## src/rtl/fetch_pkg.sv

```systemverilog
`default_nettype none
// ============================================================================
//  Module      : fetch_pkg
//  Description : Shared widths and the FIFO entry type for the fetch queue.
//  Revision    : 1.0 - initial release
// ============================================================================
package fetch_pkg;

    localparam int PC_W    = 12;
    localparam int INSTR_W = 32;

    // One captured fetch: the instruction word tagged with the pc it came from.
    typedef struct packed {
        logic [PC_W-1:0]    pc;
        logic [INSTR_W-1:0] instr;
    } fetch_entry_t;

endpackage : fetch_pkg
`default_nettype wire

```

## src/rtl/sync_fifo.sv

```systemverilog
`default_nettype none
// ============================================================================
//  Module      : sync_fifo
//  Description : Small single-clock FIFO with synchronous flush. Flush takes
//                priority over push and pop. Pointers wrap modulo DEPTH.
//  Revision    : 1.0 - initial release
// ============================================================================
module sync_fifo
    import fetch_pkg::*;
#(
    parameter int  DEPTH = 4,
    parameter type T     = fetch_entry_t
) (
    input  logic                   clk,
    input  logic                   reset_n,
    input  logic                   push_i,
    input  logic                   pop_i,
    input  logic                   flush_i,
    input  T                       wdata_i,
    output T                       rdata_o,
    output logic [$clog2(DEPTH):0] count_o,
    output logic                   empty_o,
    output logic                   full_o
);

    localparam int             AW      = $clog2(DEPTH);
    localparam logic [AW:0]    C_DEPTH = (AW+1)'(DEPTH);

    T              mem_q [DEPTH];
    logic [AW-1:0] rd_ptr_q, rd_ptr_d;
    logic [AW-1:0] wr_ptr_q, wr_ptr_d;
    logic [AW:0]   count_q,  count_d;
    logic          w_push;
    logic          w_pop;

    assign empty_o = (count_q == '0);
    assign full_o  = (count_q == C_DEPTH);
    assign count_o = count_q;
    assign rdata_o = mem_q[rd_ptr_q];

    // Requests that would overflow or underflow are ignored.
    assign w_push = push_i && !full_o;
    assign w_pop  = pop_i  && !empty_o;

    // Next pointer and occupancy; a flush clears everything regardless of push/pop.
    always_comb begin
        rd_ptr_d = rd_ptr_q;
        wr_ptr_d = wr_ptr_q;
        count_d  = count_q;
        if (flush_i) begin
            rd_ptr_d = '0;
            wr_ptr_d = '0;
            count_d  = '0;
        end else begin
            if (w_push) wr_ptr_d = wr_ptr_q + 1'b1;
            if (w_pop)  rd_ptr_d = rd_ptr_q + 1'b1;
            if (w_push && !w_pop)      count_d = count_q + 1'b1;
            else if (!w_push && w_pop) count_d = count_q - 1'b1;
        end
    end

    // Pointer and occupancy registers.
    always_ff @(posedge clk or negedge reset_n) begin
        if (!reset_n) begin
            rd_ptr_q <= '0;
            wr_ptr_q <= '0;
            count_q  <= '0;
        end else begin
            rd_ptr_q <= rd_ptr_d;
            wr_ptr_q <= wr_ptr_d;
            count_q  <= count_d;
        end
    end

    // Entry storage; cleared on reset so the head reads as zero while reset is held.
    always_ff @(posedge clk or negedge reset_n) begin
        if (!reset_n) begin
            for (int i = 0; i < DEPTH; i++) begin
                mem_q[i] <= '0;
            end
        end else if (w_push && !flush_i) begin
            mem_q[wr_ptr_q] <= wdata_i;
        end
    end

endmodule : sync_fifo
`default_nettype wire

```

## src/rtl/fetch_queue.sv

```systemverilog
`default_nettype none
// ============================================================================
//  Module      : fetch_queue
//  Description : Issues instruction-memory reads under a credit scheme,
//                captures the 1-cycle-latency read data into a FIFO tagged
//                with its pc, and hands entries to decode via valid/ready.
//                A redirect passes through to the fetch unit and flushes
//                both the FIFO and any in-flight read.
//  Revision    : 1.0 - initial release
// ============================================================================
module fetch_queue #(
    parameter int PC_W    = fetch_pkg::PC_W,
    parameter int INSTR_W = fetch_pkg::INSTR_W,
    parameter int DEPTH   = 4
) (
    input  logic               clk,
    input  logic               reset_n,
    input  logic [PC_W-1:0]    pc_i,
    output logic               en_pc_o,
    output logic               en_new_pc_o,
    output logic [PC_W-1:0]    new_pc_o,
    output logic               imem_req_o,
    output logic [PC_W-1:0]    imem_addr_o,
    input  logic [INSTR_W-1:0] imem_rdata_i,
    input  logic               redirect_i,
    input  logic [PC_W-1:0]    redirect_pc_i,
    output logic               dec_valid_o,
    output logic [INSTR_W-1:0] dec_instr_o,
    output logic [PC_W-1:0]    dec_pc_o,
    input  logic               dec_ready_i
);

    localparam int          CW      = $clog2(DEPTH) + 1;
    localparam logic [CW:0] C_DEPTH = (CW+1)'(DEPTH);

    typedef struct packed {
        logic [PC_W-1:0]    pc;
        logic [INSTR_W-1:0] instr;
    } entry_t;

    logic            inflight_q,    inflight_d;
    logic [PC_W-1:0] inflight_pc_q, inflight_pc_d;

    logic [CW-1:0]   w_count;
    logic [CW:0]     w_used;
    logic            w_empty;
    logic            w_full;
    logic            w_issue;
    logic            w_push;
    logic            w_pop;
    entry_t          w_wentry;
    entry_t          w_head;

    // Credits count both stored entries and the read still in flight; a pop in
    // the same cycle is deliberately not credited so the FIFO can never overflow.
    assign w_used  = {1'b0, w_count} + {{CW{1'b0}}, inflight_q};
    assign w_issue = reset_n && !redirect_i && (w_used < C_DEPTH) && !w_full;

    assign imem_req_o  = w_issue;
    assign imem_addr_o = pc_i;
    assign en_pc_o     = w_issue;

    // Redirect is a combinational pass-through, held low while in reset.
    assign en_new_pc_o = reset_n && redirect_i;
    assign new_pc_o    = reset_n ? redirect_pc_i : '0;

    // Read data returns the cycle after issue; a redirect in that cycle discards it.
    assign w_push         = inflight_q && !redirect_i;
    assign w_wentry.pc    = inflight_pc_q;
    assign w_wentry.instr = imem_rdata_i;

    assign dec_valid_o = !w_empty && !redirect_i;
    assign dec_instr_o = w_head.instr;
    assign dec_pc_o    = w_head.pc;
    assign w_pop       = dec_valid_o && dec_ready_i;

    // In-flight tracking: set on an issue edge, cleared otherwise (including redirect).
    always_comb begin
        inflight_d    = w_issue;
        inflight_pc_d = inflight_pc_q;
        if (w_issue) inflight_pc_d = pc_i;
    end

    // In-flight read state register.
    always_ff @(posedge clk or negedge reset_n) begin
        if (!reset_n) begin
            inflight_q    <= 1'b0;
            inflight_pc_q <= '0;
        end else begin
            inflight_q    <= inflight_d;
            inflight_pc_q <= inflight_pc_d;
        end
    end

    sync_fifo #(
        .DEPTH (DEPTH),
        .T     (entry_t)
    ) u_fifo (
        .clk     (clk),
        .reset_n (reset_n),
        .push_i  (w_push),
        .pop_i   (w_pop),
        .flush_i (redirect_i),
        .wdata_i (w_wentry),
        .rdata_o (w_head),
        .count_o (w_count),
        .empty_o (w_empty),
        .full_o  (w_full)
    );

endmodule : fetch_queue
`default_nettype wire

```

## config.mk

```make
export PLATFORM = ihp-sg13g2
export DESIGN_NAME = fetch_queue
export DESIGN_NICKNAME = d
export VERILOG_FILES = /design/src/rtl/fetch_pkg.sv /design/src/rtl/sync_fifo.sv /design/src/rtl/fetch_queue.sv
export SDC_FILE = /design/constraint.sdc
export NUM_CORES = 1
export LEC_CHECK = 0
export BUFFER_PORTS_ARGS = -buffer_cell sg13g2_buf_2
export CAP_MARGIN = 10
export CORE_ASPECT_RATIO = 0.7
export CORE_MARGIN = 20
export CORE_UTILIZATION = 45
export CTS_CLUSTER_DIAMETER = 40
export DETAILED_ROUTE_END_ITERATION = 8
export HOLD_SLACK_MARGIN = 0.1
export PLACE_DENSITY = 0.69
export SETUP_SLACK_MARGIN = 0.02
export SYNTH_ARGS = -nofsm -noshare
export SYNTH_HDL_FRONTEND = slang
export SYNTH_SLANG_ARGS = --single-unit
```

## constraint.sdc

```tcl
create_clock -name clk -period 2.2 [get_ports clk]
set_clock_uncertainty 0.15 [all_clocks]
set_input_delay 0.66 -clock clk [delete_from_list [all_inputs] [get_ports clk]]
set_output_delay 0.66 -clock clk [all_outputs]
set_load 0.01 [all_outputs]
```

==> results of run 1 <==
==> worst max-delay path, cell delays in order, from the launching register on <==
cell      delay (ns)
dfrbpq_2        0.24
buf_8           0.13
buf_2           0.16
mux4_1          0.27
buf_2           0.10
==> state kept, by name, summed over array words and instances, names as in the netlist <==
register,cells
inflight_pc_q,12
inflight_q,1
u_fifo.count_o,3
u_fifo.mem_q,176
u_fifo.rd_ptr_q,2
u_fifo.wr_ptr_q,2
==> layout by cell type (no fill, tap or decap), types with 5 or more instances in the layout <==
cell type and n:
buf_4 7, buf_2 142, buf_16 16, nor2b_1 6, and2_1 13, buf_8 36
nor2_1 10, mux4_1 44, buf_1 78, inv_1 5, dfrbpq_1 194, mux2_1 186
==> where the power goes <==
group / switching [mW] / internal (mW)
Combinational: 0.409 / 0.709
Sequential: 0.234 / 5.67
Clock: 1.07 / 2.16
==> logic make-up after synthesis <==
logic type / Yosys count / share of synthesized area
mux: 233 / 0.317
flops: 196 / 0.595
buf+inv: 52 / 0.0542
simple gates: 42 / 0.0239
compound gates: 10 / 0.00686
xor+xnor: 3 / 0.00270
==> layout make-up <==
cell class	instances	share of cell area
clock inverters	4	0.00116
inverters	2	0.000675
multi-input cells	288	0.300
clock buffers	49	0.0799
repair buffers	230	0.108
flip-flops and latches	196	0.510
==> per-layer routing <==
metal   routed length [um]  GRT usage  vias up  share of wire
Metal5                   0          0        -              0
Metal4                 117          0        0         0.0041
Metal3               12900      0.120       21           0.45
Metal2               15600      0.173     2401           0.54
Metal1                   -          -     2631              -
==> how the worst min path moves through the flow <==
stage / startpoint / end / slack [ns]
finish: u_fifo.mem_q[19]$_DFFE_PN0P_ / u_fifo.mem_q[19]$_DFFE_PN0P_ / 0.16
global route: u_fifo.mem_q[133]$_DFFE_PN0P_ / u_fifo.mem_q[133]$_DFFE_PN0P_ / 0.17
CTS: u_fifo.mem_q[164]$_DFFE_PN0P_ / u_fifo.mem_q[164]$_DFFE_PN0P_ / 0.17
detailed placement: u_fifo.mem_q[113]$_DFFE_PN0P_ / u_fifo.mem_q[113]$_DFFE_PN0P_ / 0.16
global placement: u_fifo.mem_q[58]$_DFFE_PN0P_ / u_fifo.mem_q[58]$_DFFE_PN0P_ / 0.16
floorplan: u_fifo.mem_q[110]$_DFFE_PN0P_ / u_fifo.mem_q[110]$_DFFE_PN0P_ / 0.15
==> metrics by stage <==
stage | hold WS, ns | cells
floorplan | 0.149 | 536
global placement | 0.158 | 716
detailed placement | 0.161 | 716
CTS | 0.168 | 769
global route | 0.175 | 769
finish | 0.164 | 769
==> what timing repair did <==
item                                    CTS  global route
endpoints found under the setup margin   29             8
resized for setup                         3             3
hold buffers                              0             0
==> metrics.cfg, run 1 <==
[run_status]
status = finished with violations
violations = fanout limit

[placement]
portBuffers = 131
post-place-ws_ns = -0.00208
place_area_um2 = 17300
gp_congestion = 0.513
post-dp-hpwl_um = 21700

[floorplanning]
core-area_um2 = 35000
die_area_um2 = 52800
die_w_um = 266
io_pins = 132
num_rows = 41
initial_core_util = 0.460
taps = 0
dieHeight_um = 198

[clock_network]
worstSkewPairLatency_ns = 0.37
cts.clk_slew.worst_paths_ns = 0.03
cts_buffers = 49
clock_path_buffers = 3
cts_setup_buffers = 0
htree_levels = 5
cts_tree = done
cts_root_buf = buf_8
cts.sinks = 196

[route]
drt_wl_total_um = 28700
via_per_inst = 6.57
drt_iter0_markers = 175
drt-pass1-iter-count = 4
vias = 5053
antenna_left = 0
post_drt_wl_per_cell_um = 37.3
drc = 0

[worst_setup_path]
timing.reg2reg.setup_slack_ns = 0.70
timing.rr.start = u_fifo.count_o[1]$_DFFE_PN0P_
crit_path_max_fanout = 8
crit_path_end_kind = primary output
crit_path_start = u_fifo.rd_ptr_q[0]$_DFFE_PN0P_
worst-r2r-cell-count = 5
path_class = flop to primary output
start_kind = flop
critPathCapture = dec_instr_o[24]
required_ns = 1.39
worstPathArrival_ns = 1.28
rr_endpoint = inflight_pc_q[10]$_DFFE_PN0P_

[pwr]
power.density_nw_per_um2 = 545
p_leak_nw = 1170
peakVddDrop_mv = 5.89
finalPower_mw = 10.3

[timing]
worst_pin_slew_ns = 0.305
grt_setup_unrepaired = false
max_slew_margin = 0.878
hold_viol = 0
final.period_utilization = 0.948
setup_ws_ns = 0.114
fanout_violations = 1
setup_tns_ns = 0
max_freq_mhz = 479
setup_viol = 0
slew_viol_final = 0
min_period_ns = 2.09

[finish]
antenna_cells = 0
final-seq-area_um2 = 9610
multi_input_area_um2 = 5650
drive_gt1_frac = 0.276
nNetsFinal = 827
design_area_um2 = 18800
fill_cells = 1725
utilization = 0.537
areaGrowthSynthToFinish_pct = 16.7

[synthesis]
synth-seq-cells = 196
synthDistinctLibCells = 29
synth_area_um2 = 16100
yosys-top-cells-count = dfrbpq_1, mux2_1, mux4_1, buf_1, buf_8
netlist_top_cells_area = dfrbpq_1, mux2_1, mux4_1
avgSynthCellArea_um2 = 30.1
synth_nets = 596
yosys_most_used_dff = dfrbpq_1
yosysWarnings = 1
synthCells = 536
synth.top_cell.area_share = 0.595
synth.most_common_cell = dfrbpq_1
synth_top_area_cell = dfrbpq_1
ys_seq_area_frac = 0.595

[global_routing]
grt_pass1_vias = 5884
antenna_found_initial = 0
grt_pass1_wl_um = 43600
overflow = 0
grt_usage = 0.0720
grt_max_degree = 17

[run]
drv_cap = 0

[min_path]
holdPathStages = 1
hold_class = flop to flop

No activity file was read; power rests on OpenSTA's default activity.
==> run 2: changes to the inputs <==
==> constraint.sdc (replaced) <==
create_clock -name clk -period 2.5 [get_ports clk]
set_clock_uncertainty 0.15 [all_clocks]
set_input_delay 0.75 -clock clk [delete_from_list [all_inputs] [get_ports clk]]
set_output_delay 0.75 -clock clk [all_outputs]
set_load 0.01 [all_outputs]
==> run 2 against run 1 <==
Effect of this change: the run still ends with fanout limit unresolved; sequential power down 12%; final cell count down 0.78%; via count grew 0.87%; global-route usage grew 0.21 points; die area stayed put.
==> metrics.cfg, run 2 (same netlist as run 1, synthesis figures left out) <==
[run_status]
status = finished with violations
violations = fanout limit

[finish]
areaGrowthSynthToFinish_pct = 16.3
nNetsFinal = 821  ; -0.73%
final_cell_mix = dfrbpq_1, mux2_1, buf_2
final-seq-area_um2 = 9600  ; about the same
drive_gt1_frac = 0.277  ; +0.000857
multi_input_area_um2 = 5650  ; unchanged
largest_reg_flops = 176  ; unchanged
final_common_cell = dfrbpq_1
fill_cells = 1739  ; +0.81%
regMostFlops = u_fifo.mem_q
antenna_cells = 0  ; unchanged

[worst_setup_path]
worstPathArrival_ns = 1.48  ; +0.20 ns
start_kind = flop
crit_path_end_kind = primary output
cp_cell_sequence = buf_1 -> mux4_1 -> buf_2
slowest_stage = dfrbpq_1
slowest_delay_ns = 0.39  ; +0.12 ns
worst-r2r-cell-count = 5  ; unchanged
timing.rr.start = u_fifo.count_o[2]$_DFFE_PN0P_
required_ns = 1.60  ; +0.21 ns
rr_endpoint = inflight_pc_q[5]$_DFFE_PN0P_
critPathCapture = dec_instr_o[24]
timing.reg2reg.setup_slack_ns = 0.90  ; +0.20 ns
crit_path_max_fanout = 8  ; unchanged
crit_family = buffers and inverters
path_class = flop to primary output
crit_cells = 3  ; -1
crit_path_start = u_fifo.rd_ptr_q[0]$_DFFE_PN0P_
crit_buf_inv = 2  ; -1

[floorplanning]
initial_core_util = 0.460  ; unchanged
core-area_um2 = 35000  ; unchanged
io_pins = 132  ; unchanged
num_rows = 41  ; unchanged
dieHeight_um = 198  ; unchanged
taps = 0  ; unchanged
die_area_um2 = 52800  ; unchanged
die_w_um = 266  ; unchanged

[timing]
final.period_utilization = 0.951
worst_hold_slack_ns = 0.164  ; +0.0000980 ns
min_period_ns = 2.38
setup_tns_ns = 0  ; unchanged
slew_viol_final = 0  ; unchanged
max_freq_mhz = 421
grt_setup_unrepaired = false
fanout_violations = 1  ; unchanged
hold_viol = 0  ; unchanged
max_slew_margin = 0.866  ; -0.0125
worst_pin_slew_ns = 0.336  ; +0.0314 ns
setup_viol = 0  ; unchanged
setup_ws_ns = 0.123  ; +0.00891 ns

[global_routing]
grt_max_degree = 17  ; unchanged
overflow = 0  ; unchanged
grt_pass1_wl_um = 44700  ; +2.6%
grt_usage = 0.0741  ; +0.00213
antenna_found_initial = 0  ; unchanged
grt_pass1_vias = 5777  ; -1.8%

[route]
drc = 0  ; unchanged
drt_wl_total_um = 29500  ; +3.0%
via_per_inst = 6.68  ; +1.7%
drt_iter0_markers = 197  ; +13%
antenna_left = 0  ; unchanged
drt-pass1-iter-count = 4  ; unchanged
post_drt_wl_per_cell_um = 38.7  ; +3.8%
vias = 5097  ; +0.87%

[placement]
gp_congestion = 0.515  ; +0.45%
post-place-ws_ns = 0.220  ; +0.222 ns
post-dp-hpwl_um = 22100  ; +1.8%
portBuffers = 131  ; unchanged

[clock_network]
cts_buffers = 49  ; unchanged
cts-hold-fix-buffers = 0  ; unchanged
cts.clk_slew.worst_paths_ns = 0.03  ; about the same
htree_levels = 5  ; unchanged
clock_path_buffers = 3  ; unchanged
cts.sinks = 196  ; unchanged
worstSkewPairLatency_ns = 0.38  ; about the same
cts_tree = done
cts_root_buf = buf_8
cts_resized = 0  ; -3
cts_setup_buffers = 0  ; unchanged

[pwr]
finalPower_mw = 9.05  ; -12%
power.density_nw_per_um2 = 483  ; -11%
p_leak_nw = 1180  ; +0.15%
peakVddDrop_mv = 4.88  ; -17%

[min_path]
hold_class = flop to flop

[run]
drv_cap = 0  ; unchanged

## run 2: cell count changes in the layout (fill, tap and decap cells not counted)
cell	previous run	this run
buf_4	7	2
dfrbpq_2	2	0
buf_1	78	71
dfrbpq_1	194	196
buf_2	142	148
## run 2: layer usage
layer | track usage | vias up | wire length (um)
Metal4 | 0 | 0 | 89
Metal1 | - | 2618 | -
Metal3 | 0.122 | 26 | 13300
Metal2 | 0.181 | 2453 | 16100
Metal5 | 0 | - | 0
## run 2: power breakdown
part           total, mW  internal (mW)  switching, mW
clock network       2.86           1.90          0.957
logic              0.989          0.623          0.366
registers           5.20           4.99          0.213
total               9.05           7.51           1.54
## run 2: area by class of cell
type	instances	area share
Multi-Input combinational cell	288	0.301
Clock inverter	4	0.00116
Inverter	2	0.000677
Sequential cell	196	0.512
Clock buffer	49	0.0802
Timing Repair Buffer	224	0.104
## run 2: how the worst min path moves through the flow
stage	cells after the start	endpoint	startpoint	slack (ns)
after floorplan	1	u_fifo.mem_q[110]$_DFFE_PN0P_	u_fifo.mem_q[110]$_DFFE_PN0P_	0.15
after global placement	1	u_fifo.mem_q[64]$_DFFE_PN0P_	u_fifo.mem_q[64]$_DFFE_PN0P_	0.16
after detailed placement	1	u_fifo.mem_q[144]$_DFFE_PN0P_	u_fifo.mem_q[144]$_DFFE_PN0P_	0.16
after CTS	1	u_fifo.mem_q[118]$_DFFE_PN0P_	u_fifo.mem_q[118]$_DFFE_PN0P_	0.17
after global routing	1	u_fifo.mem_q[44]$_DFFE_PN0P_	u_fifo.mem_q[44]$_DFFE_PN0P_	0.17
final	1	u_fifo.mem_q[118]$_DFFE_PN0P_	u_fifo.mem_q[118]$_DFFE_PN0P_	0.16
## run 2: through the flow
stage | cell area [um2] | instances | util
after floorplan | 16100 | 536 | -
after global placement | 17200 | 710 | 0.492
after detailed placement | 17200 | 710 | 0.492
after CTS | 18700 | 763 | 0.535
after global routing | 18700 | 763 | 0.535
final | 18700 | 763 | 0.535
## run 2: worst reg2reg max path, delay by kind of cell (launching register included)
kind          cells  stage delay (ns)
buf+inv           3             0.67
flops             1             0.21
mux               1             0.22
simple gates      1             0.23
==> run 3: changes to the inputs <==
--- a/config.mk
+++ b/config.mk
@@ -5,7 +5,8 @@
 export SDC_FILE = /design/constraint.sdc
 export NUM_CORES = 1
 export LEC_CHECK = 0
-export BUFFER_PORTS_ARGS = -buffer_cell sg13g2_buf_2
+export ABC_CLOCK_PERIOD_IN_PS = 2500
+export BUFFER_PORTS_ARGS = -buffer_cell sg13g2_buf_4
 export CAP_MARGIN = 10
 export CORE_ASPECT_RATIO = 0.7
 export CORE_MARGIN = 20
==> run 3 against run 2 <==
Effect of this change: the run still ends with fanout limit unresolved; final cell count is 0.26% higher; hold slack barely moved; utilization increased by 2.0 points; largest power group unchanged.
==> metrics.cfg, run 3 (same netlist as run 1, synthesis figures left out) <==
[pwr]
power.density_nw_per_um2 = 471  ; -2.5%
combPwrFrac = 0.122  ; +0.013
peakVddDrop_mv = 4.41  ; -9.6%
p_leak_nw = 1150  ; -1.9%
seq_power_share = 0.568  ; -0.007
sw_frac_of_total = 0.166  ; -0.00334
intPower_mw = 7.63  ; +1.5%
clkPwrFrac = 0.310  ; -0.006
finalPower_mw = 9.15  ; +1.1%
power_switching_mw = 1.52  ; -0.87%

[worst_setup_path]
worst-r2r-cell-count = 6  ; +1
required_ns = 1.60  ; about the same
path_class = flop to primary output
slowest_stage = dfrbpq_1
crit_path_end_kind = primary output
worstPathArrival_ns = 1.47  ; about the same
slowest_delay_ns = 0.36  ; -0.03 ns
cp_cell_sequence = buf_8 -> buf_2 -> mux4_1 -> buf_4
crit_path_max_fanout = 8  ; unchanged
start_kind = flop

[clock_network]
worstSkewPairLatency_ns = 0.37  ; about the same
cts_buffers = 49  ; unchanged
clock_path_buffers = 3  ; unchanged
cts.sinks = 196  ; unchanged
cts_tree = done
cts-hold-fix-buffers = 0  ; unchanged
cts_root_buf = buf_8
cts_setup_buffers = 0  ; unchanged
cts_resized = 0  ; unchanged
cts.clk_slew.worst_paths_ns = 0.03  ; about the same
htree_levels = 5  ; unchanged

[floorplanning]
die_area_um2 = 52800  ; unchanged
core-area_um2 = 35000  ; unchanged
taps = 0  ; unchanged
io_pins = 132  ; unchanged
initial_core_util = 0.460  ; unchanged
die_w_um = 266  ; unchanged
dieHeight_um = 198  ; unchanged
num_rows = 41  ; unchanged

[global_routing]
antenna_found_initial = 0  ; unchanged
overflow = 0  ; unchanged
grt_usage = 0.0735  ; -0.000619
grt_pass1_vias = 5904  ; +2.2%
grt_pass1_wl_um = 44800  ; +0.18%
grt_max_degree = 17  ; unchanged

[placement]
post-dp-hpwl_um = 22100  ; -0.27%
place_area_um2 = 17900  ; +4.0%
post-place-ws_ns = 0.160  ; -0.0600 ns
portBuffers = 131  ; unchanged
gp_congestion = 0.523  ; +1.7%

[route]
routedLengthmetal2_um = 16100  ; about the same
drt_iter0_markers = 241  ; +22%
drc = 0  ; unchanged
drt-pass1-iter-count = 4  ; unchanged
dr_wl_metal4_um = 151  ; +70%
via_per_inst = 6.64  ; -0.65%
dr_wl_metal3_um = 12600  ; -5.5%
post_drt_wl_per_cell_um = 37.7  ; -2.5%
antenna_left = 0  ; unchanged
vias = 5077  ; -0.39%
drt_wl_total_um = 28900  ; -2.3%

[finish]
drive_gt1_frac = 0.267  ; -0.00987
utilization = 0.555  ; +0.0199
final_cell_mix = dfrbpq_1, mux2_1, buf_4
largest_reg_flops = 176  ; unchanged
design_area_um2 = 19400  ; +3.7%
antenna_cells = 0  ; unchanged
regMostFlops = u_fifo.mem_q
final_common_cell = dfrbpq_1
areaGrowthSynthToFinish_pct = 20.6
nNetsFinal = 823  ; +0.24%

[timing]
slew_viol_final = 0  ; unchanged
setup_tns_ns = 0  ; unchanged
setup_ws_ns = 0.128  ; +0.00426 ns
max_freq_mhz = 422  ; +0.18%
final.period_utilization = 0.949  ; -0.00170
grt_setup_unrepaired = false
max_slew_margin = 0.853  ; -0.0132
setup_viol = 0  ; unchanged
min_period_ns = 2.37  ; -0.00426 ns
hold_viol = 0  ; unchanged
fanout_violations = 1  ; unchanged
worst_pin_slew_ns = 0.369  ; +0.0330 ns

[min_path]
hold_class = flop to flop
holdPathStages = 1  ; unchanged

[run_status]
status = finished with violations
violations = fanout limit

[run]
drv_cap = 0  ; unchanged

==> run 3: cell count changes in the layout (fill, tap and decap cells not counted) <==
| cell | change |
|---|---|
| buf_2 | -138 |
| buf_4 | +133 |
| buf_1 | +9 |
| buf_8 | -2 |
==> run 3: area by class of cell <==
cell class / count / area [um2]
Clock buffer: 49 / 1500
Clock inverter: 4 / 21.8
Fill cell: 1677 / 15600
Inverter: 2 / 12.7
Multi-Input combinational cell: 288 / 5650
Sequential cell: 196 / 9600
Timing Repair Buffer: 226 / 2650
==> run 3: final timing paths <==
| kind | slack, ns | startpoint | endpoint |
|---|---|---|---|
| worst max-delay path | 0.13 | u_fifo.rd_ptr_q[0]$_DFFE_PN0P_ | dec_instr_o[22] |
| max in group asynchronous | 0.54 | reset_n | u_fifo.mem_q[132]$_DFFE_PN0P_ |
| worst min register to register | 0.16 | u_fifo.mem_q[11]$_DFFE_PN0P_ | u_fifo.mem_q[11]$_DFFE_PN0P_ |
| worst min-delay path | 0.16 | u_fifo.mem_q[11]$_DFFE_PN0P_ | u_fifo.mem_q[11]$_DFFE_PN0P_ |
| min in group asynchronous | 0.66 | reset_n | u_fifo.wr_ptr_q[0]$_DFFE_PN0P_ |
| worst max register to register | 0.86 | u_fifo.count_o[2]$_DFFE_PN0P_ | u_fifo.mem_q[174]$_DFFE_PN0P_ |
==> run 3: metrics by stage <==
stage / hold WS [ns] / std cells
6_report: 0.164 / 765
5_1_grt: 0.173 / 765
4_1_cts: 0.168 / 765
3_5_place_dp: 0.159 / 712
3_3_place_gp: 0.158 / 712
2_1_floorplan: 0.149 / 536
==> run 3: power by group through the flow <==
stage          registers (mW)  clock network (mW)  logic, mW
3_5_place_dp             5.24                   0       1.13
4_1_cts                  5.21                2.86       1.14
5_1_grt                  5.25                2.98       1.20
6_report                 5.20                2.84       1.11
2_1_floorplan            5.15                   0      0.651
3_3_place_gp             5.21                   0       1.11
==> run 3: routing by layer <==
metal   GRT usage  part of all wire  vias up
Metal5          0                 0        -
Metal4   0.000492            0.0052        0
Metal3      0.119              0.44       33
Metal2      0.181              0.56     2411
Metal1          -                 -     2633
==> run 3: critical path: cells and delay by family, from the launching register on <==
kind	cells	cell delay, ns
buffers and inverters	3	0.44
flip-flops	1	0.36
multiplexers	1	0.30
